===== src/rtl/lsm_sequencer.sv =====
// lsm_sequencer: load/store-multiple register-list sequencer.
// Latches an IR register list on LOAD, walks it lowest-first with SCAN/CONSUME,
// and reports the transfer count plus start and writeback byte offsets.
// Optional build macro: LSM_WB_CALC_EN enables the writeback offset (WB_OFS);
// without it WB_OFS is tied to zero and no writeback arithmetic exists.
module lsm_sequencer (
    input  logic        CLK,
    input  logic        RESET,
    input  logic        LSM_EN,
    input  logic [2:0]  LSM_IN,
    input  logic [31:0] IR,
    output logic        LSM_DETECT,
    output logic        LSM_END,
    output logic [3:0]  REG_NUM,
    output logic [4:0]  REG_CNT,
    output logic [7:0]  START_OFS,
    output logic [7:0]  WB_OFS
);

    localparam int unsigned LIST_W = 16;
    localparam int unsigned CNT_W  = 5;
    localparam int unsigned OFS_W  = 8;

    localparam logic [2:0] CMD_LOAD    = 3'b001;
    localparam logic [2:0] CMD_SCAN    = 3'b010;
    localparam logic [2:0] CMD_CONSUME = 3'b011;

    typedef enum logic [1:0] {
        IDLE   = 2'b00,
        ACTIVE = 2'b01,
        DONE   = 2'b10
    } state_t;

    state_t              state;
    logic [LIST_W-1:0]   pm;
    logic [CNT_W-1:0]    ir_cnt;
    logic [3:0]          low_idx;
    logic [LIST_W-1:0]   pm_cleared;
    logic [OFS_W-1:0]    four_n;
    logic [OFS_W-1:0]    start_ofs_c;
    logic                ir_p;
    logic                ir_u;
    logic                unused_ir;

    assign ir_p      = IR[24];
    assign ir_u      = IR[23];
    assign unused_ir = ^{IR[31:25], IR[22:16]};

    // Popcount of the incoming register list.
    always_comb begin
        ir_cnt = '0;
        for (int i = 0; i < LIST_W; i++) begin
            ir_cnt = ir_cnt + CNT_W'(IR[i]);
        end
    end

    // Index of the lowest pending register (priority from bit 0).
    always_comb begin
        low_idx = '0;
        for (int i = LIST_W - 1; i >= 0; i--) begin
            if (pm[i]) begin
                low_idx = 4'(i);
            end
        end
    end

    // Pending mask with the currently selected register retired.
    assign pm_cleared = pm & ~(LIST_W'(1) << REG_NUM);

    // 4*n as an 8-bit quantity; n <= 16 so the result never exceeds 64.
    assign four_n = {1'b0, ir_cnt, 2'b00};

    // Start offset for the four addressing modes; an empty list starts at base.
    always_comb begin
        start_ofs_c = '0;
        if (ir_cnt != '0) begin
            unique case ({ir_p, ir_u})
                2'b01:   start_ofs_c = 8'h00;
                2'b11:   start_ofs_c = 8'h04;
                2'b00:   start_ofs_c = 8'h04 - four_n;
                default: start_ofs_c = 8'h00 - four_n;
            endcase
        end
    end

    // Sequencer state, pending mask and all registered outputs.
    always_ff @(posedge CLK or negedge RESET) begin
        if (!RESET) begin
            state      <= IDLE;
            pm         <= '0;
            LSM_DETECT <= 1'b0;
            LSM_END    <= 1'b0;
            REG_NUM    <= '0;
            REG_CNT    <= '0;
            START_OFS  <= '0;
`ifdef LSM_WB_CALC_EN
            WB_OFS     <= '0;
`endif
        end else if (LSM_EN) begin
            case (LSM_IN)
                CMD_LOAD: begin
                    state      <= ACTIVE;
                    pm         <= IR[LIST_W-1:0];
                    LSM_DETECT <= 1'b0;
                    LSM_END    <= 1'b0;
                    REG_NUM    <= '0;
                    REG_CNT    <= ir_cnt;
                    START_OFS  <= start_ofs_c;
`ifdef LSM_WB_CALC_EN
                    WB_OFS     <= ir_u ? four_n : (8'h00 - four_n);
`endif
                end
                CMD_SCAN: begin
                    if (state == ACTIVE) begin
                        if (pm != '0) begin
                            REG_NUM    <= low_idx;
                            LSM_DETECT <= 1'b1;
                            LSM_END    <= 1'b0;
                        end else begin
                            LSM_DETECT <= 1'b0;
                            LSM_END    <= 1'b1;
                            state      <= DONE;
                        end
                    end
                end
                CMD_CONSUME: begin
                    if (state == ACTIVE && LSM_DETECT) begin
                        pm         <= pm_cleared;
                        LSM_DETECT <= 1'b0;
                        if (pm_cleared == '0) begin
                            LSM_END <= 1'b1;
                            state   <= DONE;
                        end
                    end
                end
                default: ;
            endcase
        end
    end

`ifndef LSM_WB_CALC_EN
    // Writeback offset disabled in this build.
    assign WB_OFS = '0;
`endif

endmodule


===== config.mk =====
export PLATFORM = asap7
export DESIGN_NAME = lsm_sequencer
export DESIGN_NICKNAME = d
export VERILOG_FILES = /design/src/rtl/lsm_sequencer.sv
export SDC_FILE = /design/constraint.sdc
export NUM_CORES = 1
export LEC_CHECK = 0
export BUFFER_PORTS_ARGS = -buffer_cell BUFx2_ASAP7_75t_R
export CORE_MARGIN = 0.75
export CORE_UTILIZATION = 50
export CORNER = BC
export CTS_CLUSTER_DIAMETER = 5
export DETAILED_ROUTE_END_ITERATION = 6
export MAX_ROUTING_LAYER = M5
export PLACE_DENSITY = 0.82
export SLEW_MARGIN = 20
export SYNTH_ARGS = -nofsm -noshare
export SYNTH_HDL_FRONTEND = slang
export SYNTH_SLANG_ARGS = --single-unit

===== constraint.sdc =====
# times in ps, capacitances in fF
create_clock -name CLK -period 544 [get_ports CLK]
set_input_delay 136 -clock CLK [delete_from_list [all_inputs] [get_ports CLK]]
set_output_delay 136 -clock CLK [all_outputs]
set_load 2 [all_outputs]

* Yosys cells after proc, flatten, opt, wreduce, memory -nomap -nowiden
Index checks and enable logic that the tools add are counted.
** Storage, ports and cells
- Word-level logic and storage cells :: 89
- Bits of input ports :: 38
- Register bits after elaboration :: 37
- Output and inout port bits :: 27
** Cells by class
- Reduce and logical (&&, ||, !) cells :: 14
- Equal/unequal tests :: 11
- Add/subtract/negate cells :: 17
- Shifts and indexed selects :: 1
- Bitwise gates (word level) :: 2
- Mux-type cells :: 37
** Operators by type and width (number)
- $mux 4 :: 18
- $add 5x1->5 :: 11
- $pmux 16 s2 :: 1
- $pmux 8 s3 :: 1
- $and 16x16->16 :: 1
- $logic_not 16->1 :: 1
- $mux 16 :: 1
- $not 16->16 :: 1
- $reduce_bool 16->1 :: 1
- $shl 1x4->16 const A :: 1
- $ne 2x2->1 const B :: 5
- $mux 2 :: 4
- $mux 8 :: 1
- $pmux 4 s2 :: 1
- $reduce_and 4->1 :: 2
- $sub 1x7->8 const A :: 1
- $sub 3x7->8 const A :: 1
- $mux 1 :: 7
- $eq 3x2->1 const B :: 2
- $pmux 1 s3 :: 2
- $pmux 2 s3 :: 1
- $reduce_and 6->1 :: 1
- $add 4x1->5 :: 1
- $reduce_and 5->1 :: 1
- other kinds (13) :: 15

* Longest topological paths before layout
Gate-level depths: netlist of run 1.
- Word-level depth :: 19
- Depth in mapped cells :: 15
- Depth with buffers taken out :: 15

* Worst setup path before layout of run 1
No wires, ideal clock.
- Path kind :: input to register
- Start point :: input IR[1]
- End point :: register START_OFS[5]
- Arrival :: 515.3 ps
- Setup slack :: 13.8 ps
- Required time :: 529.1 ps
- Library setup time :: 14.9 ps
- Buffers on the path :: 0
- Cell stages on the path :: 12
- Cells stage by stage :: FAx1 -> FAx1 -> INVx1 -> FAx1 -> INVx1 -> FAx1 -> INVx1 -> FAx1 -> AO21x1 -> AO21x1 -> XOR2x2 -> AO22x1
** On the way
- Cells in the longest elaborated chain, start to end :: 18
- Elaborated cells between the ends (all ways) :: 20
- Those cells by class :: add/sub: 17; mux: 2; reduce/logical: 1
** Ends and longest elaborated chain
- from (decl) :: RTL line 11 : input logic [31:0] IR,
- $add 1x1->2 (*) :: RTL line 53 : ir_cnt = ir_cnt + CNT_W'(IR[i]);
- $add 2x1->3 (*) :: RTL line 53
- $add 3x1->4 (*) :: RTL line 53
- $add 4x1->5 (*) :: RTL line 53
- $add 5x1->5 (*) (11 in series) :: RTL line 53
- named net ir_cnt[1] :: RTL line 36 : logic [CNT_W-1:0] ir_cnt;
- $sub 1x7->8 or $sub 3x7->8 (tied branches) :: RTL line 81, 80
- $pmux 8 s3 :: RTL line 77 : unique case ({ir_p, ir_u})
- $mux 8 (*) :: RTL line 76 : if (ir_cnt != '0) begin
- to (signal assigned) :: RTL line 108 : START_OFS <= start_ofs_c;
- to (decl) :: RTL line 16 : output logic [7:0] START_OFS,
Mark *: on every way through the listed nets, which the timed path passes. The rest lies on a longest branch.
A chain may end at the register's enable or synchronous reset.

* Worst setup path in the final report of run 1
- Start point :: input IR[7]
- End point :: register START_OFS[5]
** On the way
- Cells in the longest elaborated chain, start to end :: 12
- Elaborated cells between the ends (all ways) :: 14
- Those cells by class :: add/sub: 11; mux: 2; reduce/logical: 1
** Ends and longest elaborated chain (RTL line)
- $add 5x1->5 (*) (9 in series) :: 53
- $sub 1x7->8 or $sub 3x7->8 (tied branches) :: 81, 80
- $pmux 8 s3 :: 77
- $mux 8 (*) :: 76
Mark *: on every way between the ends. The rest lies on a longest branch, timed or not.

==> results of run 1 <==
-- layout make-up --
cell class	count	area [um2]
Sequential cell	34	12.9
Fill cell	468	32.8
Tie cell	44	1.92
Timing Repair Buffer	53	4.05
Tap cell	66	1.92
Clock inverter	3	0.248
Clock buffer	5	0.365
Multi-Input combinational cell	212	23.5
Inverter	59	2.64
-- cell usage after synthesis, types with 6 or more instances --
library cell   n  area, um2
AND2x2        14       1.22
AND3x1        15       1.31
AND4x1        11       1.12
AO21x1        22       1.92
BUFx2         19       1.39
BUFx3          6      0.525
DFFASRHQNx1   34       12.9
FAx1          10       2.04
INVx1         55       2.41
NAND2x1       13       1.14
NOR2x1        23       2.01
OA211x2        6      0.700
OA21x2        23       2.35
OAI21x1        9       1.05
OAI22x1       15       2.19
OR3x1         10      0.875
-- worst max path at each step --
stage,start,endpoint,slack [ps],cells after the start
after floorplan,IR[1],START_OFS[5],14,12
after global placement,IR[7],START_OFS[5],-16,16
after detailed placement,IR[7],START_OFS[4],-23,16
after CTS,IR[7],START_OFS[4],18,16
after global routing,IR[7],START_OFS[4],4,16
final,IR[7],START_OFS[5],23,16
-- power breakdown --
group	switching [W]	internal [W]
combinational	0.000142	0.000159
sequential	0.0000359	0.000127
clock	0.0000374	0.0000160
-- worst max-delay path, delay by kind of cell --
| kind | cells | cell delay, ps |
|---|---|---|
| compound gates | 3 | 55 |
| xor+xnor | 2 | 55 |
| fa+ha+maj | 5 | 208 |
| buf+inv | 6 | 90 |
-- cells by family (layout without fill, tap and decap cells) --
logic type / Yosys count / count (layout) / share of synthesized area
AND/OR/NAND/NOR: 103 / 103 / 0.239
AO/OA/AOI/OAI: 93 / 93 / 0.259
buffers and inverters: 85 / 120 / 0.114
flip-flops: 34 / 34 / 0.313
adder cells (fa/ha/maj): 10 / 10 / 0.0496
XOR/XNOR: 6 / 6 / 0.0234
other: 2 / 44 / 0.00213
-- per-layer routing --
layer	up-vias	global-route usage
M7	-	-
M6	0	-
M5	0	0.0228
M4	29	0.0230
M3	255	0.194
M2	1754	0.227
M1	1208	-
-- flip-flops by register name, summed over array words and instances (netlist names) --
register    flops
pm             16
REG_CNT         5
START_OFS       5
REG_NUM         4
state           2
LSM_DETECT      1
LSM_END         1
-- per-stage QoR --
step | total power (W) | worst slack (ps)
6_report | 0.000517 | 22.8
3_5_place_dp | 0.000462 | -23.3
5_1_grt | 0.000537 | 3.75
2_1_floorplan | 0.000398 | 13.8
4_1_cts | 0.000513 | 18.0
3_3_place_gp | 0.000458 | -16.1
-- timing repair --
| item | in CTS | in global routing |
|---|---|---|
| endpoints found under the setup margin | 0 | 3 |
| setup buffers | 0 | 1 |
| resized for setup | 0 | 0 |
==> metrics, run 1 <==
clock sinks=34; Hold Path Class=reg -> reg; Setup CP Type=in -> reg; top_reg_cell synth=DFFASRHQNx1; P per Cell Area=10900 mW/mm2; n_diodes=0; worst r2r path cells=6; Cell Chain, Critical Path=BUFx2 > INVx1 > FAx1 > INVx1 > FAx1 > INVx1 > FAx1 > INVx1 > FAx1 > INVx1 > FAx1 > XNOR2x2 > AO21x1 > AO21x1 > XOR2x2 > AO22x1; die area=112 um2; RR Startpoint=pm[6]; worst min-delay path endpoint=START_OFS[2]; Post-Layout Cell Count=476; CTS Root Cell=BUFx2; wl on M2=311 um; Routed WL=842 um; most frequent cells in the layout=55 x INVx1, 45 x BUFx2, 34 x DFFASRHQNx1, 34 x TIEHIx1; total number of vias=3246; largest net degree at the start of global routing=35; Clock Latency Late Sink=40 ps; Die Ht=10.6 um; per-cell routed wire length=1.77 um; Num CTS Buffers=5; Peak Freq=1920 MHz; P&R area growth vs syn=15.5%; Worst EP required=570 ps; Post-route DRC=0; utilization after layout=0.592; DR vias/cell=6.82; min-delay src=START_OFS[2]; Setup TNS Final=0 ps; HPWL Detailed=653 um; period utilization=0.958; RSZ-0062 raised after global routing=false; slowest CP cell=FAx1; largest fanout on the critical path=7; starting density of the core=0.512; minimum clock period after layout=521 ps; placed instance area=46.8 um2; GRT Total Usage=0.125; ys async rst share=1.00; Max Cap Viol=0; maximum VDD drop=0.00301 V; number of global-route vias before repair=2923; post-route cell area=47.5 um2; first-pass GRT wire length=1.38 mm; CP startpoint kind=input pin; placed insts=467; DR top layer=M5; post-route ant nets=0; Slew headroom=0.598; core area=80.4 um2; reg2reg end=REG_NUM[3]; Core Rows=33; hold path cells=1; Hold Vio Cnt, Final=0; share of layout cells above drive strength 1=0.307; starting DRC count in detailed routing=95; Max Buffers Root-to-Sink=2; Chip Width=10.6 um; max-slew violation count=0; #FFs+latches synth=34; Hold-fix buffers, CTS=0; Port Buf Inserts=40; M3 wire length=414 um; sequential element share of the synthesized area=0.313; Final #Nets=457; syn_area_per_cell=0.124 um2; most common cell after layout, fill and taps aside=INVx1; Static Leak=25.4 nW; CTS tree=done; routed wl M4=94 um; Yosys cell types=38; endpoints failing setup=0; Overflow after GRT=0; GP Congestion=0.652; Synth Cell Area=41.2 um2; post-synthesis instance total=333; Worst setup EP type=register; clock transition at the registers of the reported paths=26 ps; Ports=65; Max stage delay on crit path=65 ps; flop2flop setup slack=323 ps; hold slack=38.5 ps; run status=finished clean; Slew @ Worst Pin=129 ps; Max Clock Skew=4.20 ps; Initial DRT Pass Iterations=3; Ys Warns=1; H-tree lvl count=2; worst path arrival time=547 ps
(Power assumes the default switching activity.)
==> run 2, diff against run 1 <==
--- a/config.mk
+++ b/config.mk
@@ -9,6 +9,7 @@
 export CORE_MARGIN = 0.75
 export CORE_UTILIZATION = 50
 export CORNER = BC
+export CTS_BUF_LIST = BUFx4_ASAP7_75t_R BUFx8_ASAP7_75t_R
 export CTS_CLUSTER_DIAMETER = 5
 export DETAILED_ROUTE_END_ITERATION = 6
 export MAX_ROUTING_LAYER = M5
==> run 2 against run 1 <==
Compared with the run above:
- sequential share of layout area fell by 0.083 points
- critical path type unchanged
- maximum frequency rose by 0.99%
- setup slack improved by 5.1 ps
- clock power rose by 18%
- critical endpoint unchanged
- largest cell class unchanged
- via count fell by 0.77%
- sequential power barely moved
- routed wire length fell by 0.24%
- clock-buffer cell count did not move
==> metrics, run 2 (synthesis results as in run 1) <==
CTS Root Cell=BUFx4; Initial DRT Pass Iterations=6 (+3); placed instance area=46.8 um2 (unchanged); Peak Freq=1940 MHz (+0.99%); maximum VDD drop=0.00296 V (-1.6%); M3 wire length=411 um (-0.72%); endpoints failing setup=0 (unchanged); post-route ant nets=0 (unchanged); hold slack=38.8 ps (+0.267 ps); P&R area growth vs syn=15.8%; Register Area=12.9 um2 (unchanged); Post-route DRC=0 (unchanged); Slew headroom=0.593 (-0.00501); Setup CP Type=in -> reg; Ports=65 (unchanged); Chip Width=10.6 um (unchanged); GP Congestion=0.652 (unchanged); starting DRC count in detailed routing=91 (-4.2%); clock sinks=34 (unchanged); run status=finished clean; PostCTS Resize Cnt=0 (unchanged); core area=80.4 um2 (unchanged); Port Buf Inserts=40 (unchanged); Hold-fix buffers, CTS=0 (unchanged); share of layout cells above drive strength 1=0.307 (unchanged); Routed WL=840 um (-0.24%); worst path arrival time=545 ps (-2 ps); GRT Total Usage=0.125 (about the same); Reg with most FFs=pm; Max Buffers Root-to-Sink=2 (unchanged); biggest regs=pm x16, REG_CNT x5, START_OFS x5; Hold Vio Cnt, Final=0 (unchanged); Num CTS Buffers=5 (unchanged); DR vias/cell=6.77 (-0.77%); HPWL Detailed=653 um (unchanged); minimum clock period after layout=516 ps (-5.11 ps); starting density of the core=0.512 (unchanged); Die Ht=10.6 um (unchanged); number of global-route vias before repair=2918 (-0.17%); Worst EP required=573 ps (+3 ps); clock transition at the registers of the reported paths=18 ps (-8 ps); post-route cell area=47.7 um2 (+0.31%); Static Leak=25.6 nW (+0.64%); Clock Latency Late Sink=42 ps (+2 ps); max reg flops=16 (unchanged); Slew @ Worst Pin=130 ps (+1.60 ps); largest net degree at the start of global routing=35 (unchanged); Max Cap Viol=0 (unchanged); wl on M2=314 um (+0.96%); first-pass GRT wire length=1.38 mm (about the same); Pwr Total=0.000527 W (+1.8%); post-CTS setup buffers=0 (unchanged); per-cell routed wire length=1.76 um (-0.24%); pre-CTS setup slack=-23.3 ps (unchanged); largest fanout on the critical path=7 (unchanged); setup slack after layout=27.9 ps (+5.11 ps); Hold Path Class=reg -> reg; most frequent cells in the layout=55 x INVx1, 40 x BUFx2, 34 x DFFASRHQNx1, 34 x TIEHIx1; CP startpoint kind=input pin; CTS tree=done; Overflow after GRT=0 (unchanged); RSZ-0062 raised after global routing=false; Filler Cell Count=469 (+0.21%); routed wl M4=91 um (-3.2%); Post-Layout Cell Count=476 (unchanged); Worst setup EP type=register; n_diodes=0 (unchanged); period utilization=0.949 (-0.00940); Core Rows=33 (unchanged); die area=112 um2 (unchanged); P per Cell Area=11100 mW/mm2 (+1.5%); Max Clock Skew=2.68 ps (-1.53 ps); most common cell after layout, fill and taps aside=INVx1; max-slew violation count=0 (unchanged); area of the multi-input gates=23.5 um2 (unchanged); total number of vias=3221 (-0.77%); H-tree lvl count=2 (unchanged); Final #Nets=457 (unchanged); placed insts=467 (unchanged)
run 2: changes by cell type in the layout (fill, tap and decap cells not counted):
cell	previous run	this run
BUFx2	45	40
BUFx4	0	5
run 2: layout make-up:
type,instances,area share
clock buffers,5,0.0107
clock inverters,3,0.00520
inverters,59,0.0554
multi-input cells,212,0.493
flip-flops and latches,34,0.270
well taps,66,0.0404
tie cells,44,0.0404
repair buffers,53,0.0850
run 2: final timing paths:
path                                    from            to  slack [ps]  depth (start not counted)
worst max register to register         pm[6]    REG_NUM[3]         324                          6
worst min-delay path            START_OFS[2]  START_OFS[2]          39                          1
worst min register to register  START_OFS[2]  START_OFS[2]          39                          1
max in group asynchronous              RESET         pm[8]         407                          1
min in group asynchronous              RESET    REG_CNT[1]         106                          1
worst max-delay path                   IR[7]  START_OFS[5]          28                         16
run 2: routing by layer:
| layer | global-route usage | part of all wire | vias to the layer above |
|---|---|---|---|
| M7 | - | 0 | - |
| M1 | - | - | 1208 |
| M3 | 0.194 | 0.49 | 233 |
| M6 | - | 0 | 0 |
| M2 | 0.229 | 0.37 | 1748 |
| M4 | 0.0230 | 0.11 | 32 |
| M5 | 0.0205 | 0.026 | 0 |
run 2: per-stage QoR:
step,setup TNS (ps),utilization
floorplan,0,-
global placement,-57.1,0.583
detailed placement,-93.7,0.583
CTS,0,0.592
global route,0,0.593
finish,0,0.593
run 2: power by group:
part / total [W] / internal [W] / switching, W
combinational: 0.000301 / 0.000159 / 0.000142
sequential: 0.000163 / 0.000127 / 0.0000359
clock: 0.0000629 / 0.0000253 / 0.0000376
run 2: worst max-delay path, stage by stage:
cell     delay, ps
BUFx2           12
INVx1           15
FAx1            40
INVx1           14
FAx1            23
INVx1           17
FAx1            53
INVx1           14
FAx1            64
INVx1           18
FAx1            27
XNOR2x2         31
AO21x1          20
AO21x1          18
XOR2x2          24
AO22x1          16
==> run 3, diff against run 2 <==
--- a/config.mk
+++ b/config.mk
@@ -14,6 +14,7 @@
 export DETAILED_ROUTE_END_ITERATION = 6
 export MAX_ROUTING_LAYER = M5
 export PLACE_DENSITY = 0.82
+export REMOVE_ABC_BUFFERS = 1
 export SLEW_MARGIN = 20
 export SYNTH_ARGS = -nofsm -noshare
 export SYNTH_HDL_FRONTEND = slang
==> run 3 against run 2 <==
Compared with the run above:
- utilization up 0.11 points
- highest routed layer unchanged
- critical path depth unchanged
- sequential cell count unchanged
- register-to-register slack worse by 2 ps
- routed wire length up 0.71%
- sequential power about the same
- sequential share of layout area about the same
- final area up 0.18%
- critical endpoint unchanged
- clock power up 8.4%
- via count up 1.9%
- largest power group unchanged
- clock skew down 0.29 ps
==> metrics, run 3 (synthesis results as in run 1) <==
HPWL Detailed=664 um (+1.6%); largest fanout on the critical path=7 (unchanged); DR vias/cell=6.90 (+1.9%); most frequent cells in the layout=55 x INVx1, 40 x BUFx2, 34 x DFFASRHQNx1, 34 x TIEHIx1; GP Congestion=0.637 (-2.4%); total number of vias=3283 (+1.9%); Initial DRT Pass Iterations=4 (-2); Reg with most FFs=pm; post-route ant nets=0 (unchanged); Overflow after GRT=0 (unchanged); Max Clock Skew=2.38 ps (-0.291 ps); starting DRC count in detailed routing=49 (-46%); flop2flop setup slack=322 ps (-2 ps); Ports=65 (unchanged); n_diodes=0 (unchanged); Slew @ Worst Pin=114 ps (-16.5 ps); slowest CP cell=FAx1; Setup CP Type=in -> reg; period utilization=0.944 (-0.00438); largest net degree at the start of global routing=35 (unchanged); Clock Latency Late Sink=41 ps (about the same); wl on M2=312 um (-0.64%); CP startpoint kind=input pin; Hold Path Class=reg -> reg; H-tree lvl count=2 (unchanged); Max Cap Viol=0 (unchanged); post-CTS setup buffers=0 (unchanged); biggest regs=pm x16, REG_CNT x5, START_OFS x5; Static Leak=25.7 nW (+0.32%); Worst Setup EP=START_OFS[5]; RR Startpoint=pm[6]; Max stage delay on crit path=63 ps (about the same); RSZ-0062 raised after global routing=false; Port Buf Inserts=40 (unchanged); number of global-route vias before repair=3045 (+4.4%); CTS Root Cell=BUFx4; Hold-fix buffers, CTS=0 (unchanged); most common cell after layout, fill and taps aside=INVx1; Worst setup EP type=register; Filler Cell Count=458 (-2.3%); hold slack=39.0 ps (+0.192 ps); Hold Vio Cnt, Final=0 (unchanged); routed wl M4=99 um (+8.8%); Cell Chain, Critical Path=BUFx2 > INVx1 > FAx1 > INVx1 > FAx1 > INVx1 > FAx1 > INVx1 > FAx1 > INVx1 > FAx1 > XNOR2x2 > AO21x1 > AO21x1 > XOR2x2 > AO22x1; Peak Freq=1950 MHz (+0.46%); Final #Nets=457 (unchanged); pre-CTS setup slack=-8.71 ps (+14.6 ps); Worst EP required=571 ps (-2 ps); max-slew violation count=0 (unchanged); share of layout cells above drive strength 1=0.307 (unchanged); Slew headroom=0.644 (+0.0517); starting density of the core=0.512 (unchanged); clock sinks=34 (unchanged); max reg flops=16 (unchanged); per-cell routed wire length=1.78 um (+0.71%); Post-route DRC=0 (unchanged); minimum clock period after layout=514 ps (-2.38 ps); worst path arrival time=541 ps (-4 ps); run status=finished clean; Max Buffers Root-to-Sink=2 (unchanged); Routed WL=846 um (+0.71%); first-pass GRT wire length=1.41 mm (+2.3%); reg2reg end=REG_NUM[3]; GRT Total Usage=0.126 (+0.00113); endpoints failing setup=0 (unchanged); M3 wire length=415 um (+0.97%); clock transition at the registers of the reported paths=17 ps (about the same); die area=112 um2 (unchanged); Num CTS Buffers=5 (unchanged); setup slack after layout=30.3 ps (+2.38 ps); Worst Setup SP=IR[7]; Chip Width=10.6 um (unchanged); P per Cell Area=11200 mW/mm2 (+0.91%); Core Rows=33 (unchanged); Die Ht=10.6 um (unchanged); maximum VDD drop=0.00284 V (-4.1%); P&R area growth vs syn=16.0%; worst r2r path cells=6 (unchanged); CTS tree=done; PostCTS Resize Cnt=0 (unchanged); core area=80.4 um2 (unchanged)
[run 3: cell types whose count changed in the layout (fill, tap and decap cells not counted)]
cell	change
INVx4	-2
BUFx4	+1
BUFx8	+1
INVx2	+1
INVx3	-1
[run 3: cell type report]
| class | instances | area (um2) | area share |
|---|---|---|---|
| multi-input combinational | 212 | 23.5 | 0.492 |
| sequential | 34 | 12.9 | 0.270 |
| timing repair buffer | 53 | 4.05 | 0.0849 |
| inverter | 59 | 2.64 | 0.0553 |
| tap | 66 | 1.92 | 0.0403 |
| tie | 44 | 1.92 | 0.0403 |
| clock buffer | 7 | 0.787 | 0.0165 |
| clock inverter | 1 | 0.0583 | 0.00122 |
[run 3: worst min-delay path by stage]
stage                       startpoint      endpoint  slack (ps)  cells after the start
after floorplan           START_OFS[2]  START_OFS[2]          37                      1
after global placement    START_OFS[2]  START_OFS[2]          38                      1
after detailed placement  START_OFS[2]  START_OFS[2]          39                      1
after CTS                 START_OFS[2]  START_OFS[2]          39                      1
after global routing      START_OFS[2]  START_OFS[2]          40                      1
final                     START_OFS[2]  START_OFS[2]          39                      1
[run 3: metal layers]
layer  GRT usage  vias to the layer above  share of wire
M3         0.193                      277           0.49
M2         0.238                     1770           0.37
M1             -                     1208              -
M7             -                        -              0
M5        0.0186                        0          0.022
M6             -                        0              0
M4        0.0223                       28           0.12
[run 3: critical path: cells and delay by family]
| kind | cells | cell delay (ps) |
|---|---|---|
| adders and majority gates | 5 | 206 |
| AOI/OAI and AO/OA | 3 | 53 |
| xor gates and xnor gates | 2 | 55 |
| buffers and inverters | 6 | 88 |
[run 3: power breakdown]
group / internal (W) / total [W] / switching (W) / leakage (nW)
Sequential: 0.000128 / 0.000163 / 0.0000359 / 4.01
Combinational: 0.000159 / 0.000301 / 0.000142 / 21.0
Clock: 0.0000351 / 0.0000682 / 0.0000331 / 0.641
Total: 0.000321 / 0.000533 / 0.000211 / 25.7
[run 3: metrics by stage]
stage / cell area, um2 / util / setup TNS [ps] / cells / power [W]
6_report: 47.8 / 0.594 / 0 / 476 / 0.000533
5_1_grt: 47.8 / 0.594 / 0 / 476 / 0.000553
4_1_cts: 47.8 / 0.594 / 0 / 476 / 0.000532
3_5_place_dp: 46.9 / 0.584 / -26.0 / 468 / 0.000465
3_3_place_gp: 46.9 / 0.584 / -1.25 / 468 / 0.000460
2_1_floorplan: 40.9 / - / -14.2 / 349 / 0.000389
